### src/rtl/serial_sub_ctrl.sv
// Bit-serial subtraction sequencer: feeds one external full-subtractor cell LSB first,
// shifts its difference bits into diff and recirculates its borrow for WIDTH cycles.
module serial_sub_ctrl #(
  parameter int unsigned WIDTH = 8,
  parameter int unsigned CNT_W = 4
) (
  input  logic             clk,
  input  logic             rst_n,
  input  logic             start,
  input  logic [WIDTH-1:0] a,
  input  logic [WIDTH-1:0] b,
  output logic             busy,
  output logic             done,
  output logic [WIDTH-1:0] diff,
  output logic             borrow_out,
  output logic             fs_x,
  output logic             fs_y,
  output logic             fs_z,
  input  logic             fs_d,
  input  logic             fs_b
);

  typedef enum logic [1:0] {
    S_IDLE,
    S_RUN,
    S_DONE
  } state_t;

  localparam logic [CNT_W-1:0] LAST_CNT = CNT_W'(WIDTH - 1);

  state_t           state;
  logic [WIDTH-1:0] a_sh;
  logic [WIDTH-1:0] b_sh;
  logic [CNT_W-1:0] count;
  logic             borrow_q;

  // The shift registers are empty after WIDTH shifts and borrow_q is cleared on the
  // last edge, so the cell inputs are plain flop outputs that read 0 outside RUN.
  assign fs_x = a_sh[0];
  assign fs_y = b_sh[0];
  assign fs_z = borrow_q;

  always_ff @(posedge clk or negedge rst_n) begin
    if (!rst_n) begin
      state      <= S_IDLE;
      busy       <= 1'b0;
      done       <= 1'b0;
      diff       <= '0;
      borrow_out <= 1'b0;
      a_sh       <= '0;
      b_sh       <= '0;
      count      <= '0;
      borrow_q   <= 1'b0;
    end else begin
      case (state)
        S_IDLE, S_DONE: begin
          done <= 1'b0;
          if (start) begin
            state      <= S_RUN;
            busy       <= 1'b1;
            a_sh       <= a;
            b_sh       <= b;
            borrow_q   <= 1'b0;
            count      <= '0;
            diff       <= '0;
            borrow_out <= 1'b0;
          end else begin
            state <= S_IDLE;
          end
        end
        S_RUN: begin
          diff  <= {fs_d, diff[WIDTH-1:1]};
          a_sh  <= a_sh >> 1;
          b_sh  <= b_sh >> 1;
          count <= count + 1'b1;
          if (count == LAST_CNT) begin
            state      <= S_DONE;
            busy       <= 1'b0;
            done       <= 1'b1;
            borrow_out <= fs_b;
            borrow_q   <= 1'b0;
          end else begin
            borrow_q <= fs_b;
          end
        end
        default: begin
          state <= S_IDLE;
          busy  <= 1'b0;
          done  <= 1'b0;
        end
      endcase
    end
  end

endmodule

### config.mk
export PLATFORM = asap7
export DESIGN_NAME = serial_sub_ctrl
export DESIGN_NICKNAME = d
export VERILOG_FILES = /design/src/rtl/serial_sub_ctrl.sv
export SDC_FILE = /design/constraint.sdc
export NUM_CORES = 1
export LEC_CHECK = 0
export BUFFER_PORTS_ARGS = -buffer_cell BUFx2_ASAP7_75t_R
export CORE_UTILIZATION = 45
export CORNER = TC
export CTS_CLUSTER_DIAMETER = 15
export DETAILED_ROUTE_END_ITERATION = 16
export PLACE_DENSITY = 0.74
export SYNTH_ARGS = -nofsm -noshare
export SYNTH_HDL_FRONTEND = slang
export SYNTH_SLANG_ARGS = --single-unit
### constraint.sdc
# times in ps, capacitances in fF
create_clock -name clk -period 270 [get_ports clk]
set_input_delay 27 -clock clk [delete_from_list [all_inputs] [get_ports clk]]
set_output_delay 27 -clock clk [all_outputs]
set_load 2 [all_outputs]
==> results of run 1 <==
==> metal layers <==
metal  vias to the layer above  global-route usage, %
M1                         600                      -
M5                           0                   3.08
M2                         872                   14.7
M4                          25                   2.95
M3                         119                   12.5
M7                           -                      0
M6                           0                      0
==> power breakdown <==
group          total (W)  internal, W  switching (W)
sequential      0.000260     0.000231      0.0000295
clock           0.000106    0.0000589      0.0000472
combinational   0.000315     0.000154       0.000161
total           0.000682     0.000443       0.000238
==> layout by cell type, fill, tap and decap left out, types with 3 or more instances in the layout <==
master       Yosys  layout
AO221x2         14      14
AND2x2           5       5
AND3x1          16      16
BUFx2            6      44
AO32x1           7       7
TIEHIx1          1      33
DFFASRHQNx1     33      33
INVx1           31      31
AO21x1           3       3
AO32x2           4       4
BUFx3            0       6
==> worst min-delay path by stage <==
stage | startpoint | to | slack, ps
after floorplan | rst_n | a_sh[0] | 6
after global placement | fs_b | fs_z | 56
after detailed placement | b[7] | b_sh[7] | 57
after CTS | start | count[2] | 0.3
after global routing | start | count[2] | 1
final | start | count[2] | 3
==> cell families after synthesis <==
logic type	synth area share, %
buffers and inverters	10.5
AOI/OAI and AO/OA	21.7
DFF	55.5
and+or+nand+nor	12.2
other	0.194
==> critical path: stages (launching register included) <==
cell         delay [ps]
DFFASRHQNx1          89
NAND2x2              29
OA21x2               61
AO221x2              48
==> metrics by stage <==
step | cell area (um2) | util, % | hold slack [ps] | total power (W) | setup WS (ps)
finish | 28.8 | 60.8 | 2.74 | 0.000682 | 23.0
global route | 28.8 | 60.8 | 1.32 | 0.000704 | 16.5
CTS | 28.8 | 60.8 | 0.292 | 0.000683 | 25.0
detailed placement | 27.5 | 58.1 | 56.6 | 0.000579 | 28.1
global placement | 27.5 | 58.1 | 56.5 | 0.000569 | 35.0
floorplan | 24.0 | - | 5.84 | 0.000521 | 61.6
==> registers in the layout (all words and copies together), names as in the netlist <==
| name | cells |
|---|---|
| busy | 1 |
| done | 1 |
| a_sh | 8 |
| borrow_out | 1 |
| count | 4 |
| diff | 8 |
| b_sh | 8 |
| state | 1 |
| fs_z | 1 |
==> cell type report <==
| type | instances | area share [%] |
|---|---|---|
| sequential | 33 | 43.4 |
| multi-input combinational | 62 | 26.5 |
| timing repair buffer | 45 | 11.7 |
| tap | 50 | 5.06 |
| inverter | 33 | 5.21 |
| tie | 33 | 5.01 |
| clock buffer | 8 | 3.19 |
==> qor.yml, run 1 <==
logic_synthesis:
  ys_seq_area_share_pct: 55.5
  ys_top_cells_by_area: "DFFASRHQNx1, AO221x2, AND3x1"
  ys_ff_latch: 33
  synth_area_leader_cell: "DFFASRHQNx1"
  synthTopCellsByCount: "DFFASRHQNx1, INVx1, AND3x1"
  ys_async_sr_fraction_pct: 100
  synth_ff_type: "DFFASRHQNx1"
  synth_area_um2: 22.6
  yosysWarnings: 1
  synth_cell_types: 23
  syn_area_per_cell_um2: 0.163
  yosysMostFrequentCell: "DFFASRHQNx1"
  synth_top_area_share_pct: 55.5
  syn_inst: 138
sta:
  final_hold_viol_count: 0
  fin_crit_sh_pct: 91.5
  fin_setup_tns_ps: 0
  max_slew_margin_pct: 55.4
  setup_viol: 0
  period_minus_slack_ps: 247
  clock-skew-final_ps: 4.98
  rsz0062_at_grt: "false"
  max_freq_ghz: 4.05
  maxSlewViolCount: 0
  worst_pin_slew_ps: 143
die:
  die_x_um: 9.08
  die_area_um2: 82.4
  fp-row-count: 25
  io_pins: 35
  die_h_um: 9.08
  start_util_pct: 47.6
  core_area_um2: 47.4
critical_path:
  reg2reg_setup_slack_ps: 23
  worstSetupPathType: "register to register"
  reg2regPathDepth: 3
  r2r_end: "b_sh[1]"
  cp.required_ps: 303
  crit_path_start: "state[0]"
  crit_end: "b_sh[1]"
  worstSetupEndpointType: "register"
  cp_max_fo: 27
  cp-start-kind: "register"
  crit_arrival_ps: 280
  r2r_start: "state[0]"
clock_tree:
  post-cts-setup-buffers: 0
  clk_path_buf_depth: 2
  postCtsHoldBufs: 5
  htreeDepth: 2
  cts_tree: "built"
  clock_latency_ps: 51
  cts_root_buf: "BUFx2"
  cts.clk_slew.worst_paths_ps: 30
  numCtsBuffers: 5
  postCtsResizedCells: 0
  cts_sinks: 33
routing:
  ant_nets: 0
  top_layer: "M5"
  wl_m2_um: 140
  wl_m4_um: 49
  drc: 0
  dr.first_iter.drc_count: 87
  viasPerCell: 6.12
  finalWirelength_um: 422
  dr_wl_m3_um: 207
  firstDrtPassIters: 4
  routedWlPerCell_um: 1.60
  num_vias: 1616
placement:
  portBuffers: 34
  dp_cells: 251
  dp_hpwl_um: 310
  gp_congestion: 0.515
grt:
  grtUsageTotal_pct: 6.72
  grt_pass1_vias: 1521
  grt_pass1_wl_um: 672
  grt_max_degree: 34
  overflow: 0
power:
  peakVddDrop_uv: 4700
  leakage_nw: 17.4
  powerDensity_nw_per_um2: 23600
final_layout:
  n_fill_cell: 240
  antenna_cells: 0
  area_growth_syn_to_layout_pct: 27.8
  final_cells: 264
  seqCellArea_um2: 12.5
  nets: 234
  layout-drive-gt1-share_pct: 40.2
  multi_input_comb_area_um2: 7.63
status:
  status: "finished, final reports clean"
min_path:
  worstHoldPathCells: 3
  min_path_type: "input pin to register"
run:
  max_cap_viol_count: 0
Note: power is estimated with default switching activity, not from simulation.
==> run 2, diff against run 1 <==
Settings changed: ABC_AREA set to 1, PLACE_DENSITY 0.74 to 0.73.
==> run 2 against run 1 <==
Effect of this change:
- synthesized area rose by 2.3%
- clock skew hardly changed
- worst setup slack improved by 1.0 ps
- die area increased by 1.8%
- sequential share of layout area is 2.1 points lower
- first-iteration DRC count decreased by 61%
- wire length is 6.4% lower
- global-route usage decreased by 0.63 points
- critical endpoint unchanged
- largest power group unchanged
==> qor.yml, run 2 <==
status:
  status: "finished, final reports clean"
logic_synthesis:
  syn_inst: 141
  synth_area_leader_cell: "DFFASRHQNx1"
  synth_area_um2: 23.1
  synth_ff_type: "DFFASRHQNx1"
  ys_async_sr_fraction_pct: 100
  synth_cell_types: 20
  synthTopCellsByCount: "DFFASRHQNx1, INVx1, OAI21x1"
  synth_top_area_share_pct: 54.2
  ys_top_cells_by_area: "DFFASRHQNx1, OAI21x1, AOI22x1"
  yosysWarnings: 1
  yosysMostFrequentCell: "DFFASRHQNx1"
  syn_area_per_cell_um2: 0.164
  ys_seq_area_share_pct: 54.2
  ys_ff_latch: 33
clock_tree:
  clock_latency_ps: 51
  clk_path_buf_depth: 2
  htreeDepth: 2
  numCtsBuffers: 5
  cts_sinks: 33
  postCtsResizedCells: 0
  cts.clk_slew.worst_paths_ps: 30
  cts_tree: "built"
  cts_root_buf: "BUFx2"
  postCtsHoldBufs: 18
  post-cts-setup-buffers: 0
die:
  start_util_pct: 46.1
  die_h_um: 9.16
  io_pins: 35
  die_area_um2: 83.9
  core_area_um2: 50.0
  fp-row-count: 26
  die_x_um: 9.16
routing:
  viasPerCell: 5.54
  drc: 0
  finalWirelength_um: 395
  dr.first_iter.drc_count: 34
  num_vias: 1573
  routedWlPerCell_um: 1.39
  ant_nets: 0
  firstDrtPassIters: 2
final_layout:
  area_growth_syn_to_layout_pct: 31.3
  layout-drive-gt1-share_pct: 35.3
  final_common_cell: "BUFx2"
  nets: 252
  final_cell_mix: "BUFx2, DFFASRHQNx1, TIEHIx1"
  top_regs: "a_sh: 8 flops, b_sh: 8 flops, diff: 8 flops"
  final_area_um2: 30.3
  final_cells: 284
  antenna_cells: 0
critical_path:
  cp_max_fo: 10
  worstSetupEndpointType: "register"
  cp-start-kind: "register"
  crit_arrival_ps: 291
  worstSetupPathType: "register to register"
  cp.required_ps: 315
placement:
  portBuffers: 34
  gp_congestion: 0.525
  dp_cells: 258
  place_area_um2: 28.3
  dp_hpwl_um: 288
power:
  peakVddDrop_uv: 5010
  powerDensity_nw_per_um2: 23400
  leakage_nw: 18.4
grt:
  grt_max_degree: 34
  gr-usage-m4_pct: 2.68
  grtUsageTotal_pct: 6.09
  overflow: 0
  grt_use_m3_pct: 11.7
  grtUsagem2_pct: 13.5
  grt_pass1_wl_um: 662
  busiest_layer: "M2"
  grt_pass1_vias: 1487
min_path:
  min_path_type: "input pin to register"
sta:
  maxSlewViolCount: 0
  clock-skew-final_ps: 4.98
  period_minus_slack_ps: 246
  max_slew_margin_pct: 54.3
  setup_viol: 0
  final_hold_viol_count: 0
  worst_pin_slew_ps: 146
  fin_crit_sh_pct: 91.1
  max_freq_ghz: 4.07
  rsz0062_at_grt: "false"
  fin_setup_tns_ps: 0
run:
  max_cap_viol_count: 0
## run 2: layout make-up
class                   instances  area, um2
fillers                       287       19.8
flip-flops and latches         33       12.5
multi-input cells              67       8.21
repair buffers                 56       4.26
inverters                      35       1.66
well taps                      52       1.52
tie cells                      33       1.44
clock buffers                   7      0.612
clock inverters                 1     0.0729
## run 2: per-stage QoR
stage	power (W)	worst slack (ps)	hold slack [ps]	util (%)
3_3_place_gp	0.000622	36.5	49.5	56.5
6_report	0.000709	24.1	3.67	60.5
5_1_grt	0.000740	17.0	0.480	60.5
2_1_floorplan	0.000567	45.9	5.84	-
4_1_cts	0.000715	24.4	1.62	60.5
3_5_place_dp	0.000627	33.3	49.7	56.5
## run 2: path summary, 6_finish.rpt
path / slack [ps] / to / cells past startpoint / startpoint
hold / removal: 4 / busy / 3 / start
min in group asynchronous: 9 / busy / 2 / rst_n
max in group asynchronous: 224 / diff[1] / 2 / rst_n
hold reg to reg: 55 / a_sh[1] / 1 / a_sh[1]
setup / recovery: 24 / b_sh[1] / 5 / state[0]
setup reg to reg: 24 / b_sh[1] / 5 / state[0]
## run 2: per-layer routing
metal	share of wire, %	routed length [um]
M7	0	0
M2	40	159
M3	47	186
M4	8.1	32
M6	0	0
M5	4.1	16
## run 2: cells by family after synthesis
kind of cell / Yosys count / share of synthesized area, %
compound gates: 48 / 27.3
buf+inv: 40 / 9.99
flops: 33 / 54.2
other cells: 1 / 0.190
simple gates: 19 / 8.28
## run 2: where the power goes
part	total, W	switching (W)	internal, W
sequential	0.000274	0.0000484	0.000226
clock	0.0000845	0.0000482	0.0000363
combinational	0.000351	0.000211	0.000139
## run 2: critical path, stage by stage, from the launching register on
cell         delay (ps)
DFFASRHQNx1          91
NAND2x2              42
INVx2                35
BUFx6f               34
AOI22x1              19
OAI21x1              16
==> run 3, diff against run 2 <==
Settings changed: CORE_UTILIZATION 45 to 40, PLACE_DENSITY 0.73 to 0.67.
==> run 3 against run 2 <==
Effect of this change:
- worst setup slack better by 3.2 ps
- final area up 0.53%
- sequential share of layout area down 0.22 points
- via count down 2.7%
- power up 1.5%
- global-route usage down 0.25 points
- flip-flop and latch count unchanged
- clock skew up 0.38 ps
- critical path depth unchanged
==> qor.yml, run 3 (synthesis results as in run 2) <==
critical_path:
  crit_family: "flip-flops"
  crit_arrival_ps: 287
  cp.required_ps: 314
  cp_slowest_cell: "DFFASRHQNx1"
  cp-start-kind: "register"
  cp_num_buf_inv: 2
  worstSetupPathType: "register to register"
  reg2regPathDepth: 5
  critPathMaxStageDelay_ps: 91
  cp.depth: 5
  worstSetupEndpointType: "register"
  cp_max_fo: 16
  crit_chain: "NAND2x2 -> INVx2 -> BUFx3 -> AOI22x1 -> OAI21x1"
final_layout:
  final_cell_mix: "BUFx2, DFFASRHQNx1, TIEHIx1"
  multi_input_comb_area_um2: 8.21
  final_common_cell: "BUFx2"
  seqCellArea_um2: 12.5
  final_area_um2: 30.4
  antenna_cells: 0
  layout-drive-gt1-share_pct: 35.3
  area_growth_syn_to_layout_pct: 32.0
  n_fill_cell: 321
  nets: 252
  top_regs: "a_sh: 8 flops, b_sh: 8 flops, diff: 8 flops"
run:
  max_cap_viol_count: 0
routing:
  routedWlPerCell_um: 1.32
  dr.first_iter.drc_count: 51
  ant_nets: 0
  finalWirelength_um: 377
  num_vias: 1531
  drc: 0
  firstDrtPassIters: 3
  wl_m4_um: 33
  dr_wl_m3_um: 165
  viasPerCell: 5.35
  wl_m2_um: 151
min_path:
  min_path_type: "input pin to register"
  worstHoldPathCells: 3
clock_tree:
  htreeDepth: 2
  postCtsHoldBufs: 18
  numCtsBuffers: 5
  postCtsResizedCells: 0
  cts_sinks: 33
  clk_path_buf_depth: 2
  cts_tree: "built"
  cts.clk_slew.worst_paths_ps: 30
  clock_latency_ps: 51
  post-cts-setup-buffers: 0
  cts_root_buf: "BUFx2"
die:
  die_h_um: 9.59
  core_area_um2: 55.1
  fp-row-count: 27
  die_x_um: 9.59
  start_util_pct: 41.9
  die_area_um2: 92.0
  io_pins: 35
sta:
  max_slew_margin_pct: 54.7
  max_freq_ghz: 4.12
  rsz0062_at_grt: "false"
  fin_setup_tns_ps: 0
  setup_viol: 0
  worst_pin_slew_ps: 145
  fin_crit_sh_pct: 89.9
  maxSlewViolCount: 0
  period_minus_slack_ps: 243
  final_hold_viol_count: 0
  clock-skew-final_ps: 5.36
power:
  powerDensity_nw_per_um2: 23600
  leakage_nw: 18.5
  peakVddDrop_uv: 4440
grt:
  grt_pass1_vias: 1542
  grtUsageTotal_pct: 5.85
  overflow: 0
  grt_max_degree: 34
  grt_pass1_wl_um: 667
placement:
  place_area_um2: 28.3
  portBuffers: 34
  gp_congestion: 0.512
  dp_hpwl_um: 288
status:
  status: "finished, final reports clean"
-- run 3: area by class of cell --
class,count,area share (%)
well taps,54,5.17
inverters,35,5.46
flip-flops and latches,33,41.1
clock buffers,8,2.78
repair buffers,56,13.8
multi-input cells,67,27.0
tie cells,33,4.74
-- run 3: through the flow --
step	power, W	utilization [%]	setup WS [ps]	cells	hold WS [ps]
floorplan	0.000567	-	45.9	173	5.84
global placement	0.000620	51.3	40.4	260	49.7
detailed placement	0.000622	51.3	36.2	260	49.8
CTS	0.000725	55.2	33.0	286	2.11
global route	0.000752	55.2	23.7	286	0.475
finish	0.000720	55.2	27.3	286	3.65
-- run 3: worst min-delay path, cell delays in order --
cell and delay [ps]:
BUFx2 16, NAND2x2 17, OAI21x1 11
-- run 3: worst paths after layout --
check	startpoint	endpoint	slack [ps]
worst max register to register	state[0]	b_sh[0]	27
max in group asynchronous	rst_n	b_sh[5]	223
worst min-delay path	start	busy	4
min in group asynchronous	rst_n	count[3]	10
worst min register to register	b_sh[2]	b_sh[2]	54
worst max-delay path	state[0]	b_sh[0]	27
-- run 3: power by group --
part / switching (W) / internal [W] / total (W) / leakage (nW)
logic: 0.000207 / 0.000138 / 0.000346 / 12.0
registers: 0.0000475 / 0.000226 / 0.000273 / 5.45
clock network: 0.0000474 / 0.0000533 / 0.000101 / 1.02
-- run 3: metal layers --
metal  vias up  global-route usage, %  share of wire, %
M3          73                   10.6                44
M6           0                      0                 0
M4          27                   2.65               8.8
M7           -                      0                 0
M1         605                      -                 -
M2         826                   12.6                40
M5           0                   3.10               7.2
